`config.mk`:
```
export PLATFORM = ihp-sg13g2
export DESIGN_NAME = decode_stage_pipe_flat
export DESIGN_NICKNAME = d
export VERILOG_FILES = /design/src/rtl/riscv_decode_pkg.sv /design/src/rtl/decode_stage_pipe_if.sv /design/src/rtl/decode_core.sv /design/src/rtl/decode_stage_pipe.sv /design/src/flat_wrapper.sv
export SDC_FILE = /design/constraint.sdc
export NUM_CORES = 1
export LEC_CHECK = 0
export ABC_AREA = 1
export ABC_CLOCK_PERIOD_IN_PS = 3350
export BUFFER_PORTS_ARGS = -buffer_cell sg13g2_buf_2
export CORE_ASPECT_RATIO = 1.75
export CORE_UTILIZATION = 30
export DETAILED_ROUTE_END_ITERATION = 7
export GPL_TIMING_DRIVEN = 0
export PLACE_DENSITY = 0.47
export SKIP_CTS_REPAIR_TIMING = 1
export SYNTH_ARGS = -nofsm -noshare
export SYNTH_HDL_FRONTEND = slang
export SYNTH_SLANG_ARGS = --single-unit
export TNS_END_PERCENT = 50
```
`constraint.sdc`:
```
create_clock -name clock -period 3.35 [get_ports clock]
set_input_delay 0.1675 -clock clock [delete_from_list [all_inputs] [get_ports clock]]
set_output_delay 0.1675 -clock clock [all_outputs]
set_load 0.01 [all_outputs]
```
`src/rtl/riscv_decode_pkg.sv`:
```
// riscv_decode_pkg: RV32I opcodes, ALU/operand encodings and the decoded-control record
package riscv_decode_pkg;
    localparam logic [6:0] OP     = 7'b0110011;
    localparam logic [6:0] OP_IMM = 7'b0010011;
    localparam logic [6:0] LOAD   = 7'b0000011;
    localparam logic [6:0] STORE  = 7'b0100011;
    localparam logic [6:0] BRANCH = 7'b1100011;
    localparam logic [6:0] JAL    = 7'b1101111;
    localparam logic [6:0] JALR   = 7'b1100111;
    localparam logic [6:0] LUI    = 7'b0110111;
    localparam logic [6:0] AUIPC  = 7'b0010111;

    localparam logic [5:0] ALU_ADD = 6'b000000;
    localparam logic [5:0] ALU_SUB = 6'b001000;
    localparam logic [5:0] ALU_SLT = 6'b000010;
    localparam logic [5:0] ALU_XOR = 6'b000100;
    localparam logic [5:0] ALU_AND = 6'b000111;

    localparam logic [31:0] NOP = 32'h0000_0013;

    typedef enum logic [1:0] {
        OPA_RS1  = 2'b00,
        OPA_PC   = 2'b01,
        OPA_PC4  = 2'b10,
        OPA_ZERO = 2'b11
    } opa_e;

    typedef struct packed {
        logic [4:0]  rs1;
        logic [4:0]  rs2;
        logic [4:0]  rd;
        logic        wen;
        logic        mem_wen;
        logic        wb_sel;
        logic        branch_op;
        logic        op_b_sel;
        opa_e        op_a_sel;
        logic [5:0]  alu_ctrl;
        logic [31:0] imm;
        logic        illegal;
    } ctrl_t;

    function automatic logic [31:0] imm_j(input logic [31:0] i);
        return {{12{i[31]}}, i[19:12], i[20], i[30:21], 1'b0};
    endfunction
endpackage

```
`src/rtl/decode_stage_pipe_if.sv`:
```
// decode_stage_pipe_if: fetch-side and execute-side handshake/bus signals of the decode stage
interface decode_stage_pipe_if #(parameter int ADDRESS_BITS = 16);
    logic                    in_valid;
    logic                    in_ready;
    logic [ADDRESS_BITS-1:0] PC;
    logic [31:0]             instruction;
    logic                    flush;
    logic                    out_ready;
    logic                    out_valid;
    logic [ADDRESS_BITS-1:0] out_PC;
    logic [4:0]              read_sel1;
    logic [4:0]              read_sel2;
    logic [4:0]              write_sel;
    logic                    wEn;
    logic                    mem_wEn;
    logic                    wb_sel;
    logic                    branch_op;
    logic                    op_B_sel;
    logic [1:0]              op_A_sel;
    logic [5:0]              ALU_Control;
    logic [31:0]             imm32;
    logic                    illegal;
    logic                    jump_valid;
    logic [ADDRESS_BITS-1:0] target_PC;

    modport master (
        output in_valid, PC, instruction, flush, out_ready,
        input  in_ready, out_valid, out_PC, read_sel1, read_sel2, write_sel, wEn, mem_wEn,
               wb_sel, branch_op, op_B_sel, op_A_sel, ALU_Control, imm32, illegal,
               jump_valid, target_PC
    );

    modport slave (
        input  in_valid, PC, instruction, flush, out_ready,
        output in_ready, out_valid, out_PC, read_sel1, read_sel2, write_sel, wEn, mem_wEn,
               wb_sel, branch_op, op_B_sel, op_A_sel, ALU_Control, imm32, illegal,
               jump_valid, target_PC
    );
endinterface

```
`src/rtl/decode_core.sv`:
```
// decode_core: combinational RV32I field/control decode; unsupported encodings become a flagged NOP
module decode_core
    import riscv_decode_pkg::*;
(
    input  logic [31:0] instr_i,
    output ctrl_t       ctrl_o,
    output logic        rs1_used_o,
    output logic        rs2_used_o
);
    logic [2:0]  f3;
    logic [6:0]  f7;
    logic        legal;
    logic [31:0] ins;
    logic [6:0]  opc;

    assign f3 = instr_i[14:12];
    assign f7 = instr_i[31:25];

    always_comb begin
        legal = 1'b0;
        case (instr_i[6:0])
            OP:              legal = f7 == 7'h00 || (f7 == 7'h20 && (f3 == 3'b000 || f3 == 3'b101));
            OP_IMM:          legal = f3 == 3'b001 ? f7 == 7'h00 : f3 == 3'b101 ? (f7 == 7'h00 || f7 == 7'h20) : 1'b1;
            LOAD:            legal = f3 inside {3'b000, 3'b001, 3'b010, 3'b100, 3'b101};
            STORE:           legal = f3 inside {3'b000, 3'b001, 3'b010};
            BRANCH:          legal = !(f3 inside {3'b010, 3'b011});
            JALR:            legal = f3 == 3'b000;
            JAL, LUI, AUIPC: legal = 1'b1;
            default:         legal = 1'b0;
        endcase
    end

    // Everything below decodes the substituted word, so an illegal input looks exactly like addi x0,x0,0
    assign ins = legal ? instr_i : NOP;
    assign opc = ins[6:0];

    always_comb begin
        ctrl_o           = '0;
        ctrl_o.rs1       = ins[19:15];
        ctrl_o.rs2       = ins[24:20];
        ctrl_o.rd        = ins[11:7];
        ctrl_o.wen       = opc inside {OP, OP_IMM, LOAD, JAL, JALR, LUI, AUIPC} && ins[11:7] != 5'd0;
        ctrl_o.mem_wen   = opc == STORE;
        ctrl_o.wb_sel    = opc == LOAD;
        ctrl_o.branch_op = opc == BRANCH;
        ctrl_o.op_b_sel  = !(opc == OP || opc == BRANCH);
        ctrl_o.op_a_sel  = opc == LUI ? OPA_ZERO : opc == AUIPC ? OPA_PC
                         : (opc == JAL || opc == JALR) ? OPA_PC4 : OPA_RS1;
        ctrl_o.alu_ctrl  = opc == OP ? {2'b00, ins[30], ins[14:12]}
                         : opc == OP_IMM ? {2'b00, ins[14:12] == 3'b101 && ins[30], ins[14:12]}
                         : opc == BRANCH ? {3'b010, ins[14:12]} : ALU_ADD;
        ctrl_o.imm       = opc == STORE ? {{20{ins[31]}}, ins[31:25], ins[11:7]}
                         : opc == BRANCH ? {{20{ins[31]}}, ins[7], ins[30:25], ins[11:8], 1'b0}
                         : (opc == LUI || opc == AUIPC) ? {ins[31:12], 12'b0}
                         : opc == JAL ? imm_j(ins)
                         : opc == OP ? 32'd0 : {{20{ins[31]}}, ins[31:20]};
        ctrl_o.illegal   = !legal;
    end

    assign rs1_used_o = !(opc == LUI || opc == AUIPC || opc == JAL);
    assign rs2_used_o = opc == OP || opc == STORE || opc == BRANCH;
endmodule

```
`src/rtl/decode_stage_pipe.sv`:
```
// decode_stage_pipe: registered ID/EX stage with load-use interlock, flush, early JAL redirect
module decode_stage_pipe
    import riscv_decode_pkg::*;
#(
    parameter int ADDRESS_BITS  = 16,
    parameter bit STALL_ON_LOAD = 1'b1,
    parameter bit EARLY_JAL     = 1'b1
) (
    input  logic          clock,
    input  logic          reset,
    decode_stage_pipe_if.slave bus
);
    ctrl_t                   dec;
    ctrl_t                   ctrl_q, ctrl_d;
    logic [ADDRESS_BITS-1:0] pc_q, pc_d;
    logic                    valid_q, valid_d;
    logic                    rs1_used, rs2_used;
    logic                    advance, hazard, accept;

    decode_core u_core (
        .instr_i    (bus.instruction),
        .ctrl_o     (dec),
        .rs1_used_o (rs1_used),
        .rs2_used_o (rs2_used)
    );

    always_comb begin
        advance = !valid_q || bus.out_ready;
        hazard = STALL_ON_LOAD && valid_q && ctrl_q.wb_sel && !ctrl_q.mem_wen && ctrl_q.rd != 5'd0
               && bus.in_valid && ((rs1_used && dec.rs1 == ctrl_q.rd) || (rs2_used && dec.rs2 == ctrl_q.rd));
        bus.in_ready = reset && advance && !hazard && !bus.flush;
        accept = bus.in_valid && bus.in_ready;
        // A hazard bubble or an empty input both clear valid; only a stalled output holds it
        valid_d = !bus.flush && (accept || (!advance && valid_q));
        ctrl_d = accept ? dec : ctrl_q;
        pc_d = accept ? bus.PC : pc_q;
        bus.jump_valid = EARLY_JAL && accept && bus.instruction[6:0] == JAL;
        bus.target_PC = bus.PC + ADDRESS_BITS'(imm_j(bus.instruction));
    end

    always_ff @(posedge clock) begin
        if (!reset) begin
            valid_q <= 1'b0;
            pc_q    <= '0;
            ctrl_q  <= '0;
        end else begin
            valid_q <= valid_d;
            pc_q    <= pc_d;
            ctrl_q  <= ctrl_d;
        end
    end

    assign bus.out_valid   = valid_q;
    assign bus.out_PC      = pc_q;
    assign bus.read_sel1   = ctrl_q.rs1;
    assign bus.read_sel2   = ctrl_q.rs2;
    assign bus.write_sel   = ctrl_q.rd;
    assign bus.wEn         = ctrl_q.wen;
    assign bus.mem_wEn     = ctrl_q.mem_wen;
    assign bus.wb_sel      = ctrl_q.wb_sel;
    assign bus.branch_op   = ctrl_q.branch_op;
    assign bus.op_B_sel    = ctrl_q.op_b_sel;
    assign bus.op_A_sel    = ctrl_q.op_a_sel;
    assign bus.ALU_Control = ctrl_q.alu_ctrl;
    assign bus.imm32       = ctrl_q.imm;
    assign bus.illegal     = ctrl_q.illegal;
endmodule

```
`src/flat_wrapper.sv`:
```
// flat-port wrapper written by rule: the top's interface ports become plain ports
module decode_stage_pipe_flat import riscv_decode_pkg::*;
#(
    parameter int ADDRESS_BITS  = 16,
    parameter bit STALL_ON_LOAD = 1'b1,
    parameter bit EARLY_JAL     = 1'b1
)
  (clock, reset, bus_in_valid, bus_PC, bus_instruction, bus_flush, bus_out_ready, bus_in_ready, bus_out_valid, bus_out_PC, bus_read_sel1, bus_read_sel2, bus_write_sel, bus_wEn, bus_mem_wEn, bus_wb_sel, bus_branch_op, bus_op_B_sel, bus_op_A_sel, bus_ALU_Control, bus_imm32, bus_illegal, bus_jump_valid, bus_target_PC);
  decode_stage_pipe_if #(.ADDRESS_BITS(ADDRESS_BITS)) bus_i ();
  input  logic clock;
  input  logic reset;
  input wire logic [$bits(bus_i.in_valid)-1:0] bus_in_valid;
  input wire logic [$bits(bus_i.PC)-1:0] bus_PC;
  input wire logic [$bits(bus_i.instruction)-1:0] bus_instruction;
  input wire logic [$bits(bus_i.flush)-1:0] bus_flush;
  input wire logic [$bits(bus_i.out_ready)-1:0] bus_out_ready;
  output wire logic [$bits(bus_i.in_ready)-1:0] bus_in_ready;
  output wire logic [$bits(bus_i.out_valid)-1:0] bus_out_valid;
  output wire logic [$bits(bus_i.out_PC)-1:0] bus_out_PC;
  output wire logic [$bits(bus_i.read_sel1)-1:0] bus_read_sel1;
  output wire logic [$bits(bus_i.read_sel2)-1:0] bus_read_sel2;
  output wire logic [$bits(bus_i.write_sel)-1:0] bus_write_sel;
  output wire logic [$bits(bus_i.wEn)-1:0] bus_wEn;
  output wire logic [$bits(bus_i.mem_wEn)-1:0] bus_mem_wEn;
  output wire logic [$bits(bus_i.wb_sel)-1:0] bus_wb_sel;
  output wire logic [$bits(bus_i.branch_op)-1:0] bus_branch_op;
  output wire logic [$bits(bus_i.op_B_sel)-1:0] bus_op_B_sel;
  output wire logic [$bits(bus_i.op_A_sel)-1:0] bus_op_A_sel;
  output wire logic [$bits(bus_i.ALU_Control)-1:0] bus_ALU_Control;
  output wire logic [$bits(bus_i.imm32)-1:0] bus_imm32;
  output wire logic [$bits(bus_i.illegal)-1:0] bus_illegal;
  output wire logic [$bits(bus_i.jump_valid)-1:0] bus_jump_valid;
  output wire logic [$bits(bus_i.target_PC)-1:0] bus_target_PC;
  assign bus_i.in_valid = bus_in_valid;
  assign bus_i.PC = bus_PC;
  assign bus_i.instruction = bus_instruction;
  assign bus_i.flush = bus_flush;
  assign bus_i.out_ready = bus_out_ready;
  assign bus_in_ready = bus_i.in_ready;
  assign bus_out_valid = bus_i.out_valid;
  assign bus_out_PC = bus_i.out_PC;
  assign bus_read_sel1 = bus_i.read_sel1;
  assign bus_read_sel2 = bus_i.read_sel2;
  assign bus_write_sel = bus_i.write_sel;
  assign bus_wEn = bus_i.wEn;
  assign bus_mem_wEn = bus_i.mem_wEn;
  assign bus_wb_sel = bus_i.wb_sel;
  assign bus_branch_op = bus_i.branch_op;
  assign bus_op_B_sel = bus_i.op_B_sel;
  assign bus_op_A_sel = bus_i.op_A_sel;
  assign bus_ALU_Control = bus_i.ALU_Control;
  assign bus_imm32 = bus_i.imm32;
  assign bus_illegal = bus_i.illegal;
  assign bus_jump_valid = bus_i.jump_valid;
  assign bus_target_PC = bus_i.target_PC;
  decode_stage_pipe #(.ADDRESS_BITS(ADDRESS_BITS), .STALL_ON_LOAD(STALL_ON_LOAD), .EARLY_JAL(EARLY_JAL)) u_core (.clock(clock), .reset(reset), .bus(bus_i));
endmodule
```
# Yosys cells after proc, flatten, opt, wreduce, memory -nomap -nowiden
# Cells that the tools add are included.
word_totals:
  n_memories: 0
  ram_bits: 0
  mem_bits_ro: 0
  latch_bits: 0
  ff_bits: 78
  elab_cells: 104
classes:
  n_div: 0
  n_addsub: 1
  n_reduce_logical: 47
  shifts: 0
  muxes: 15
  bitwise: 0
  magnitude_cmp: 0
  eq_ne: 27
  n_mul: 0
op_table:
  columns: ["operator", "n"]
  rows:
  - ["$mux W32", 6]
  - ["$eq A7 B6 Y1 const B", 7]
  - ["$eq A7 B7 Y1 const B", 6]
  - ["$eq A7 B5 Y1 const B", 4]
  - ["$logic_and A1 B1 Y1", 17]
  - ["$add A16 B16 Y16", 1]
  - ["$mux W5", 3]
  - ["$reduce_bool A5 Y1", 3]
  - ["$eq A7 B2 Y1 const B", 2]
  - ["$logic_or A1 B1 Y1", 12]
  - ["$eq A5 B5 Y1", 2]
  - ["$eq A3 B3 Y1 const B", 3]
  - ["$logic_not A1 Y1", 9]
  - ["$logic_not A7 Y1", 1]
  - ["$pmux W1 S7", 1]
  - ["$reduce_bool A7 Y1", 1]
  - ["$eq A3 B2 Y1 const B", 2]
  - ["$mux W2", 3]
  - ["$eq A3 B1 Y1 const B", 1]
  - ["$logic_not A3 Y1", 1]
  - ["$reduce_bool A3 Y1", 1]
  - ["$reduce_or A3 Y1", 1]
  - ["$mux W1", 2]
  - ["$reduce_bool A2 Y1", 1]

# Longest topological paths before layout
# Gate-level depths: netlist of the first run.
logic_depth:
  depth_word: 19
  mapped_depth: 24

# By module
# Synthesis of the first run repeated with hierarchy kept, for this count alone.
unflattened:
  hier_cells: 665
  area_unflattened_um2: 8689.1
by_module_without_submodules:
  columns: ["mod", "cells_per_inst", "n_inst", "seq_area_each_um2", "area_per_inst_um2"]
  rows:
  - ["decode_stage_pipe", 487, 1, 3821.1, 7219.5]
  - ["decode_core", 178, 1, 0.0, 1469.7]

# Least setup slack after synthesis of the first run
# Ideal clock, no wire load.
synth_timing:
  kind: "input-to-reg"
  from: "input port bus_instruction[14]"
  to: "register u_core.ctrl_q, in the netlist u_core.bus.imm32[15]"
  path_buffers: 5
  stages: 22
  slack_ns: 1.448
  arrival_time_ns: 1.785
  setup_time_ns: 0.117
  t_required_ns: 3.233
  path_cell_list: "buf_8 > inv_2 > nor3_1 > nor3_1 > nor4_1 > nor2_2 > nand2_2 > nor2b_1 > buf_4 > nor2b_1 > xnor2_1 > nor2_1 > nand4_1 > nand2_1 > nand2_2 > nand3_1 > buf_4 > inv_4 > buf_8 > buf_16 > nor2_2 > nor2_1"
synth_via:
  elab_chain_cells: 17
  word_cells_on_any_way: 43
  cone_classes: "eq/ne: 13; mux: 9; reduce/logical: 21"
synth_rtl:
  columns: ["item", "line", "source"]
  rows:
  - ["start, declared", "flat_wrapper.sv:14", "input wire logic [$bits(bus_i.instruction)-1:0] bus_instruction;"]
  - ["$eq A3 B3 Y1 or $logic_not A3 Y1 (tied branches)", null, null]
  - ["$logic_or A1 B1 Y1", "decode_core.sv:22", "OP: legal = f7 == 7'h00 || (f7 == 7'h20 && (f3 == 3'b000 || f3 == 3'b101));"]
  - ["$logic_and A1 B1 Y1", "decode_core.sv:22", null]
  - ["$logic_or A1 B1 Y1", "decode_core.sv:22", null]
  - ["$pmux W1 S7 *", "decode_core.sv:21", "case (instr_i[6:0])"]
  - ["$mux W32 *", "decode_core.sv:34", "assign ins = legal ? instr_i : NOP;"]
  - ["$eq A7 B6 Y1 or $eq A7 B5 Y1 (tied branches)", "decode_core.sv:54, decode_core.sv:60", null]
  - ["$logic_or A1 B1 Y1", "decode_core.sv:54, decode_core.sv:60", null]
  - ["$logic_or A1 B1 Y1", "decode_core.sv:60", "assign rs1_used_o = !(opc == LUI || opc == AUIPC || opc == JAL);"]
  - ["$logic_not A1 Y1", "decode_core.sv:60", null]
  - ["$logic_and A1 B1 Y1", "decode_stage_pipe.sv:30", "&& bus.in_valid && ((rs1_used && dec.rs1 == ctrl_q.rd) || (rs2_used && dec.rs2 == ctrl_q.rd));"]
  - ["$logic_or A1 B1 Y1", "decode_stage_pipe.sv:30", null]
  - ["$logic_and A1 B1 Y1", "decode_stage_pipe.sv:30", null]
  - ["$logic_not A1 Y1", "decode_stage_pipe.sv:31", "bus.in_ready = reset && advance && !hazard && !bus.flush;"]
  - ["$logic_and A1 B1 Y1 (2 in a row)", "decode_stage_pipe.sv:31", null]
  - ["$logic_and A1 B1 Y1", "decode_stage_pipe.sv:32", "accept = bus.in_valid && bus.in_ready;"]
  - ["end signal, assigned", "decode_stage_pipe.sv:49", "ctrl_q <= ctrl_d;"]
  - ["end, declared", "decode_stage_pipe.sv:14", "ctrl_t ctrl_q, ctrl_d;"]
# Every way passes the cells marked *; elsewhere a longest branch is shown, timed or not.
# A chain may end at the register's enable or synchronous reset.

# Worst setup path in the final report of the first run
layout_timing:
  from: "input port bus_instruction[3]"
  to: "output port bus_in_ready"
layout_via:
  elab_chain_cells: 14
  word_cells_on_any_way: 32
  cone_classes: "eq/ne: 17; mux: 2; reduce/logical: 13"
layout_rtl:
  columns: ["item", "line", "source"]
  rows:
  - ["$eq A7 B7 Y1 (tied with other cells)", "decode_core.sv:21", null]
  - ["$reduce_or A3 Y1", "decode_core.sv:21", null]
  - ["$pmux W1 S7", "decode_core.sv:21", null]
  - ["$mux W32 *", "decode_core.sv:34", null]
  - ["$eq A7 B6 Y1 or $eq A7 B5 Y1 (tied branches)", "decode_core.sv:60", null]
  - ["$logic_or A1 B1 Y1 (2 in a row)", "decode_core.sv:60", null]
  - ["$logic_not A1 Y1", "decode_core.sv:60", null]
  - ["$logic_and A1 B1 Y1", "decode_stage_pipe.sv:30", null]
  - ["$logic_or A1 B1 Y1 *", "decode_stage_pipe.sv:30", null]
  - ["$logic_and A1 B1 Y1 *", "decode_stage_pipe.sv:30", null]
  - ["$logic_not A1 Y1 *", "decode_stage_pipe.sv:31", null]
  - ["$logic_and A1 B1 Y1 * (2 in a row)", "decode_stage_pipe.sv:31", null]
  - ["end, declared", "flat_wrapper.sv:17", "output wire logic [$bits(bus_i.in_ready)-1:0] bus_in_ready;"]
# Marks and branches as above.

==> flow_metrics.tcl, run 1 <==
set metrics [dict create \
    critical_path_buf_inv_count 9 \
    critPathTopFamily "simple AND/OR/NAND/NOR gates" \
    timing.critical_path.from "bus_instruction[3]" \
    rows 60 \
    finalWorstPathRequiredPeriod_ns 2.96 \
    p_comb_share_pct 11.2 \
    cts_tree "built" \
    maxSlewHeadroom_pct 81.3 \
    maxSlewViolCount 0 \
    worst-endpoint-arrival_ns 2.79 \
    critical_path_class "in2out" \
    hold_ws_ns 0.0512 \
    metal4RoutedLength_um 1160 \
    drive_above_1_share_pct 20.5 \
    initial_utilization_pct 30.6 \
    sw_frac_of_total_pct 19.6 \
    pwr-share-seq_pct 48.9 \
    setup.worst_path.end "bus_in_ready" \
    hp-start "bus_flush" \
    route.metal3.wl_um 11400 \
    holdCritPathClass "in2reg" \
    antenna_violations_before_repair 0 \
    worst_skew_pair.late_latency_ns 0.30 \
    outcome "finished with violations" \
    placeableCoreArea_um2 29700 \
    numCtsBuffers 17 \
    worst_r2r_path_depth 13 \
    failed_checks "fanout limit" \
    grt_usage_pct 8.25 \
    finalSetupViolCount 0 \
    routedWlPerCell_um 27.0 \
    p_leak_uw 1.15 \
    timing_worst_slew_pin_value_ns 0.468 \
    critPathMaxFanout 8 \
    min_period_over_period_pct 88.3 \
    antenna-diode-count 0 \
    clock_skew_ns 0.00835 \
    pin_count_of_the_biggest_net_entering_global_routing 17 \
    netlist.area_leader.share_pct 41.0 \
    routed-via-count 5366 \
    ys_top_cells_by_count "sg13g2_nand2_1 (159), sg13g2_nor2_1 (118), sg13g2_nand4_1 (78)" \
    gp_congestion 0.516 \
    dp.final_hpwl_um 22600 \
    timing.critical_path.cells "buf_2, inv_2, nand4_1, nor2_1, nand4_1, nand2_2, nor2_2, nand3_1, buf_8, buf_1, nand2_1, xnor2_1, nand4_1, nand2_1, nand2_2, buf_4, buf_1, buf_2, buf_1, and2_1, buf_2" \
    routed_wl_um 26800 \
    grt_pass1_wl_um 38900 \
    max_fclk_mhz 338 \
    ir_drop_mv 6.45 \
    hold_viol 0 \
    power_density_nw_per_um2 218 \
    p_switching_uw 512 \
    fanout_violations 1 \
    maxCapViolCount 0 \
    cts_num_sinks 76 \
    yosys.area.top_type "sg13g2_dfrbpq_1" \
    grt_pass1_vias 5380 \
    drtAntennaViolNets 0 \
    area_growth_pct 32.3 \
    critical_path_cell_count 21 \
    finish.net_count 1042 \
    p_clk_share_pct 39.9 \
    die_h_um 265 \
    critical_path.endpoint_type "output pin" \
    n_tap_cell 0 \
    r2r-end "u_core.bus.ALU_Control[3]" \
    synthXorXnorAreaFrac_pct 3.67 \
    fp.dieArea_um2 44200 \
    drt-vias-per-instance 5.41 \
    synth.most_common_cell "sg13g2_nand2_1" \
    synth.area.top_cells "sg13g2_dfrbpq_1 (41%), sg13g2_nand2_1 (13%), sg13g2_nor2_1 (9.4%)" \
    floorplan.io_pins 149 \
    finished_layout_cells 991 \
    crit_path_top_delay_cell "sg13g2_nand4_1" \
    dp.cells 970 \
    multiplexer_fraction_of_the_synthesized_cell_area_pct 0 \
    detailed_route_drc_error_count 0 \
    internal_power_uw 2110 \
    grt_overflow 0 \
    rsz0062_at_grt "no" \
    synth_top_flop_cell "sg13g2_dfrbpq_1" \
    syn_avg_cell_area_um2 12.8 \
    placedInstanceArea_um2 11200 \
    setup.reg_to_reg.worst_slack_ns 1.65 \
    critical_path_required_ns 3.18 \
    synth_simple_gate_area_share_pct 38.2 \
    flops_latches_synth 76 \
    worst_setup_hold_path_clk_slew_ns 0.03 \
    syn-cell-area_um2 9080 \
    ys_types 29 \
    cts_max_level 4 \
    critical_path.reg2reg.startpoint "u_core.bus.write_sel[0]" \
    clk_path_buf_depth 2 \
    cpPeakStageDelay_ns 0.25 \
    wirelength_metal2_um 14200 \
    synthesis.yosys.warnings 1 \
    stdcell_area_um2 12000 \
    combinational_family_with_the_most_area_after_synthesis "simple AND/OR/NAND/NOR gates" \
    drt_pre_antenna_iters 4 \
    synth_compound_area_share_pct 6.53 \
    clock-root-buffer "sg13g2_buf_8" \
    crit_path_start_kind "input pin" \
    synthCells 708 \
    finalSetupTns_ns 0 \
    drt-initial-drc-count 335 \
    synth_sequential_area_ratio_pct 41.0 \
    die_w_um 167 \
    place.port_buffers 143 \
]
power groups by stage:
| stage | Combinational (uW) | Sequential [uW] | Clock, uW |
|---|---|---|---|
| after floorplan | 156 | 1300 | 0 |
| after global placement | 285 | 1290 | 0 |
| after detailed placement | 295 | 1290 | 0 |
| after CTS | 296 | 1280 | 1070 |
| after global routing | 328 | 1280 | 1110 |
| final | 293 | 1280 | 1040 |
layer usage:
metal   part of all wire, %  GRT usage [%]
Metal4                  4.3          0.105
Metal2                   53           21.9
Metal3                   43           12.2
Metal5                    0              0
through the flow:
step	util, %	power (uW)	worst slack, ns
final	40.4	2620	0.391
after global routing	40.4	2720	0.109
after CTS	40.4	2650	0.379
after detailed placement	37.8	1590	0.328
after global placement	36.8	1580	0.818
after floorplan	-	1450	1.45
how the worst min path moves through the flow:
stage	to	slack [ns]	cells after the start
floorplan	u_core.bus.out_valid	0.29	2
global placement	u_core.bus.imm32[21]	0.29	2
detailed placement	u_core.bus.op_A_sel[0]	0.29	2
CTS	u_core.bus.out_valid	0.03	3
global route	u_core.bus.out_valid	0.04	3
finish	u_core.bus.out_valid	0.05	3
cell type report:
type | count | area [um2]
fill | 2004 | 17700
clock inverter | 4 | 21.8
sequential | 76 | 3720
clock buffer | 17 | 749
buffer | 54 | 555
tie | 77 | 559
inverter | 70 | 392
multi-input combinational | 506 | 4400
timing repair buffer | 187 | 1620
placed cells by master, fill, tap and decap left out, types with 9 or more instances in the layout:
cell type,netlist,final
sg13g2_buf_16,1,17
sg13g2_nand2b_1,9,9
sg13g2_nand3_1,13,13
sg13g2_o21ai_1,25,25
sg13g2_xor2_1,14,14
sg13g2_nor2b_1,9,9
sg13g2_tiehi,1,76
sg13g2_buf_1,32,76
sg13g2_xnor2_1,9,9
sg13g2_buf_2,10,153
sg13g2_dfrbpq_1,76,76
sg13g2_nor2_2,12,12
sg13g2_nor2_1,118,118
sg13g2_nand2_1,159,159
sg13g2_a21oi_1,38,38
sg13g2_nand4_1,78,78
sg13g2_inv_1,66,70
registers in the layout (all words and copies together) (netlist names):
register                cells
u_core.bus.mem_wEn          1
u_core.bus.out_PC          16
u_core.bus.ALU_Control      4
u_core.bus.read_sel1        5
u_core.bus.write_sel        5
u_core.bus.branch_op        1
u_core.bus.op_B_sel         1
u_core.bus.wEn              1
u_core.bus.op_A_sel         2
u_core.bus.imm32           32
u_core.bus.read_sel2        5
u_core.bus.wb_sel           1
u_core.bus.out_valid        1
u_core.bus.illegal          1
worst register-to-register path, stage delays in order, from the launching register on:
cell	delay, ns
sg13g2_dfrbpq_1	0.27
sg13g2_a21oi_1	0.11
sg13g2_o21ai_1	0.05
sg13g2_nor2_1	0.06
sg13g2_nand4_1	0.05
sg13g2_nand2_1	0.07
sg13g2_nand2_2	0.04
sg13g2_buf_4	0.09
sg13g2_buf_1	0.22
sg13g2_buf_2	0.16
sg13g2_buf_1	0.17
sg13g2_nand4_1	0.19
sg13g2_nand2_1	0.09
sg13g2_nor2_1	0.04
cells by family after synthesis:
group	after synthesis
other cells	2
simple gates	418
xor+xnor	23
buf+inv	124
compound gates	65
flops	76
Note: power is estimated with default switching activity, not from simulation.
==> run 2: changes to the inputs <==
CORE_UTILIZATION = 59   (was 30)
PLACE_DENSITY = 0.85   (was 0.47)
==> flow_metrics.tcl, run 2 (synthesized netlist as in run 1, its figures left out) <==
set metrics [dict create \
    outcome "finished with violations" \
    failed_checks "fanout limit" \
    critical_path_class "in2out" \
    worst_skew_pair.late_latency_ns 0.30 \
    max_fclk_mhz 345 \
    holdCritPathClass "in2reg" \
    maxSlewViolCount 0 \
    dp.final_hpwl_um 20400 \
    hold_ws_ns 0.0699 \
    largest_reg_flops 32 \
    grt_pass1_vias 5608 \
    finalSetupTns_ns 0 \
    clock_skew_ns 0.00654 \
    drive_above_1_share_pct 20.5 \
    power_density_nw_per_um2 216 \
    critical_path.endpoint_type "output pin" \
    die_w_um 129 \
    drtAntennaViolNets 0 \
    p_leak_uw 0.270 \
    grt_pass1_wl_um 37200 \
    placeableCoreArea_um2 15100 \
    worst_setup_hold_path_clk_slew_ns 0.03 \
    worst-endpoint-arrival_ns 2.73 \
    route.metal3.wl_um 8780 \
    clock-root-buffer "sg13g2_buf_8" \
    min_period_over_period_pct 86.5 \
    drt-initial-drc-count 442 \
    critPathTopFamily "simple AND/OR/NAND/NOR gates" \
    n_tap_cell 0 \
    area_growth_pct 32.3 \
    post-route-util_pct 79.4 \
    hold_viol 0 \
    grt_usage_pct 13.2 \
    fanout_violations 1 \
    crit_path_top_delay_cell "sg13g2_nand4_1" \
    critical_path_required_ns 3.18 \
    cts_tree "built" \
    antenna-diode-count 0 \
    critPathMaxFanout 8 \
    finalSetupViolCount 0 \
    grt_overflow 0 \
    clk_path_buf_depth 2 \
    critical_path_buf_inv_count 9 \
    wirelength_metal2_um 12500 \
    metal4RoutedLength_um 3000 \
    timing_worst_slew_pin_value_ns 0.432 \
    place.port_buffers 143 \
    antenna_violations_before_repair 0 \
    maxCapViolCount 0 \
    rows 43 \
    initial_utilization_pct 60.0 \
    gp_congestion 0.547 \
    fin_ws_ns 0.454 \
    drt-vias-per-instance 5.81 \
    die_h_um 199 \
    cpPeakStageDelay_ns 0.26 \
    cts_num_sinks 76 \
    timing.critical_path.cells "buf_2, inv_2, nand4_1, nor2_1, nand4_1, nand2_2, nor2_2, nand3_1, buf_8, buf_1, nand2_1, xnor2_1, nand4_1, nand2_1, nand2_2, buf_4, buf_1, buf_2, buf_1, and2_1, buf_2" \
    floorplan.io_pins 149 \
    routedWlPerCell_um 24.5 \
    finished_layout_cells 991 \
    cts_max_level 4 \
    dp_worst_setup_slack_ns 0.496 \
    pin_count_of_the_biggest_net_entering_global_routing 17 \
    finalWorstPathRequiredPeriod_ns 2.90 \
    finish.net_count 1042 \
    detailed_route_drc_error_count 0 \
    routed-via-count 5754 \
    routed_wl_um 24300 \
    dp.cells 970 \
    final_common_cell "sg13g2_nand2_1" \
    fp.dieArea_um2 25700 \
    mostFrequentLayoutCells "sg13g2_nand2_1 (159), sg13g2_buf_2 (153), sg13g2_nor2_1 (118), sg13g2_nand4_1 (78)" \
    numCtsBuffers 17 \
    maxSlewHeadroom_pct 82.8 \
    ir_drop_mv 3.77 \
    rsz0062_at_grt "no" \
    drt_pre_antenna_iters 5 \
    crit_path_start_kind "input pin" \
]
run 2: cell counts in the layout (fill, tap and decap cells not counted):
No cell type changed its count.
run 2: final timing paths:
path / from / endpoint / slack (ns) / depth (start not counted)
setup / recovery: bus_instruction[3] / bus_in_ready / 0.45 / 21
hold / removal: bus_flush / u_core.bus.out_valid / 0.07 / 3
setup reg to reg: u_core.bus.write_sel[0] / u_core.bus.read_sel1[0] / 1.70 / 12
hold reg to reg: u_core.bus.imm32[19] / u_core.bus.imm32[19] / 0.30 / 2
run 2: tightest hold or removal path, stage by stage:
cell	delay, ns
sg13g2_buf_2	0.05
sg13g2_nand2b_1	0.07
sg13g2_a21oi_1	0.04
run 2: power breakdown:
| part | internal (uW) | switching (uW) | total (uW) |
|---|---|---|---|
| clock | 717 | 300 | 1020 |
| combinational | 119 | 176 | 295 |
| sequential | 1270 | 11.9 | 1280 |
| total | 2100 | 488 | 2590 |
run 2: metrics by stage:
stage	total power (uW)	instance area [um2]
floorplan	1450	9630
global placement	1560	10900
detailed placement	1580	11200
CTS	2600	12000
global route	2670	12000
finish	2590	12000
run 2: routing by layer:
layer	vias up	global-route usage, %	share of wire, %
Metal1	2833	-	-
Metal2	2528	35.4	51
Metal3	383	16.7	36
Metal4	10	2.77	12
Metal5	-	0	0.13
run 2: layout make-up:
class                   instances  area (um2)
plain buffers                  54         555
fillers                       681        3120
repair buffers                187        1620
clock inverters                 4        21.8
tie cells                      77         559
multi-input cells             506        4400
clock buffers                  17         749
flip-flops and latches         76        3720
inverters                      70         392
==> run 3: changes to the inputs <==
==> constraint.sdc (replaced) <==
create_clock -name clock -period 3.35 [get_ports clock]
set_input_delay 0.67 -clock clock [delete_from_list [all_inputs] [get_ports clock]]
set_output_delay 0.67 -clock clock [all_outputs]
set_load 0.01 [all_outputs]
==> flow_metrics.tcl, run 3 (synthesized netlist as in run 1, its figures left out) <==
set metrics [dict create \
    fanout_violations 1 \
    worst_skew_pair.late_latency_ns 0.30 \
    max_fclk_mhz 299 \
    detailed_route_drc_error_count 0 \
    rows 43 \
    gp_congestion 0.547 \
    largest_reg_flops 32 \
    critical_path_required_ns 2.68 \
    grt_usage_pct 13.2 \
    drtAntennaViolNets 0 \
    drt-vias-per-instance 5.89 \
    drive_above_1_share_pct 22.0 \
    maxSlewHeadroom_pct 87.7 \
    numCtsBuffers 17 \
    cts_max_level 4 \
    fp.dieArea_um2 25700 \
    ir_drop_mv 5.47 \
    initial_utilization_pct 60.0 \
    finish.net_count 1068 \
    finished_layout_cells 1017 \
    holdCritPathClass "reg2reg" \
    p_leak_uw 0.255 \
    placeableCoreArea_um2 15100 \
    power_density_nw_per_um2 207 \
    antenna_violations_before_repair 0 \
    die_h_um 199 \
    crit_path_start_kind "input pin" \
    worst-endpoint-arrival_ns 2.67 \
    cts_num_sinks 76 \
    finalSetupViolCount 0 \
    worst_setup_hold_path_clk_slew_ns 0.03 \
    grt_pass1_vias 5608 \
    grt_overflow 0 \
    floorplan.io_pins 149 \
    final_common_cell "sg13g2_nand2_1" \
    rsz0062_at_grt "yes" \
    die_w_um 129 \
    critical_path_class "in2out" \
    clk_path_buf_depth 2 \
    mostFrequentLayoutCells "sg13g2_nand2_1 (156), sg13g2_buf_2 (149), sg13g2_nor2_1 (113), sg13g2_buf_1 (97), sg13g2_nand4_1 (78)" \
    pin_count_of_the_biggest_net_entering_global_routing 17 \
    n_tap_cell 0 \
    hold_viol 0 \
    drt-initial-drc-count 450 \
    critPathMaxFanout 8 \
    area_growth_pct 38.3 \
    clock-root-buffer "sg13g2_buf_8" \
    stdcell_area_um2 12600 \
    dp.final_hpwl_um 20400 \
    maxSlewViolCount 0 \
    place.port_buffers 143 \
    maxCapViolCount 0 \
    outcome "finished with violations" \
    drt_pre_antenna_iters 7 \
    dp.cells 970 \
    critical_path.endpoint_type "output pin" \
    failed_checks "fanout limit" \
    routed-via-count 5994 \
    min_period_over_period_pct 99.7 \
    cts_tree "built" \
    placedInstanceArea_um2 11200 \
    timing_worst_slew_pin_value_ns 0.308 \
    finalWorstPathRequiredPeriod_ns 3.34 \
    grt_pass1_wl_um 37200 \
    clock_skew_ns 0.00583 \
    antenna-diode-count 0 \
    routed_wl_um 25400 \
    fillerInstances 609 \
    routedWlPerCell_um 25.0 \
]
-- run 3: cell types whose count changed in the layout (fill, tap and decap cells not counted), moves of 4 or more --
cell,before,now
sg13g2_buf_1,76,97
sg13g2_buf_2,153,149
sg13g2_nor2_2,12,17
sg13g2_nor2_1,118,113
sg13g2_buf_16,17,23
-- run 3: final timing paths --
check / cells past startpoint / endpoint / from / slack (ns)
worst max-delay path: 22 / bus_in_ready / bus_instruction[2] / 0.01
worst min-delay path: 2 / u_core.bus.out_PC[0] / u_core.bus.out_PC[0] / 0.30
worst max register to register: 15 / u_core.bus.imm32[24] / u_core.bus.write_sel[0] / 1.54
worst min register to register: 2 / u_core.bus.out_PC[0] / u_core.bus.out_PC[0] / 0.30
-- run 3: critical path, cell delays in order --
cell,delay [ns]
sg13g2_buf_16,0.06
sg13g2_inv_8,0.02
sg13g2_nand4_1,0.19
sg13g2_buf_1,0.13
sg13g2_nor3_2,0.14
sg13g2_inv_2,0.08
sg13g2_nand2_2,0.06
sg13g2_nor2_2,0.06
sg13g2_nand3_1,0.10
sg13g2_buf_8,0.10
sg13g2_buf_16,0.07
sg13g2_nand2_1,0.10
sg13g2_a21oi_1,0.12
sg13g2_nand4_1,0.15
sg13g2_nand2_1,0.08
sg13g2_nand2_2,0.07
sg13g2_buf_8,0.10
sg13g2_buf_16,0.08
sg13g2_buf_16,0.07
sg13g2_buf_16,0.07
sg13g2_and2_1,0.07
sg13g2_buf_2,0.09
-- run 3: power breakdown --
group | internal, uW | total (uW) | switching, uW
Clock | 717 | 1020 | 298
Sequential | 1270 | 1280 | 11.9
Combinational | 128 | 310 | 182
Total | 2110 | 2610 | 493
-- run 3: stage by stage --
stage	hold slack (ns)	setup TNS [ns]	setup slack [ns]	utilization, %	total power [uW]
2_1_floorplan	0.301	0	0.481	-	1450
3_3_place_gp	0.293	0	0.0228	72.2	1560
3_5_place_dp	0.293	-0.816	-0.434	74.3	1580
4_1_cts	0.303	-0.900	-0.475	79.4	2600
5_1_grt	0.317	-0.398	-0.160	83.0	2690
6_report	0.301	0	0.0107	83.0	2610
-- run 3: final cells by class --
| cell class | instances | area, um2 | share of cell area (%) |
|---|---|---|---|
| buffer | 51 | 586 | 4.66 |
| clock buffer | 17 | 749 | 5.96 |
| clock inverter | 4 | 21.8 | 0.173 |
| inverter | 70 | 410 | 3.26 |
| multi-input combinational | 506 | 4470 | 35.6 |
| sequential | 76 | 3720 | 29.6 |
| tie | 77 | 559 | 4.45 |
| timing repair buffer | 216 | 2040 | 16.3 |
-- run 3: layer usage --
| layer | routed length [um] | share of wire (%) | GRT usage (%) |
|---|---|---|---|
| Metal3 | 9060 | 36 | 16.7 |
| Metal4 | 3550 | 14 | 2.77 |
| Metal2 | 12700 | 50 | 35.4 |
| Metal5 | 95 | 0.37 | 0 |
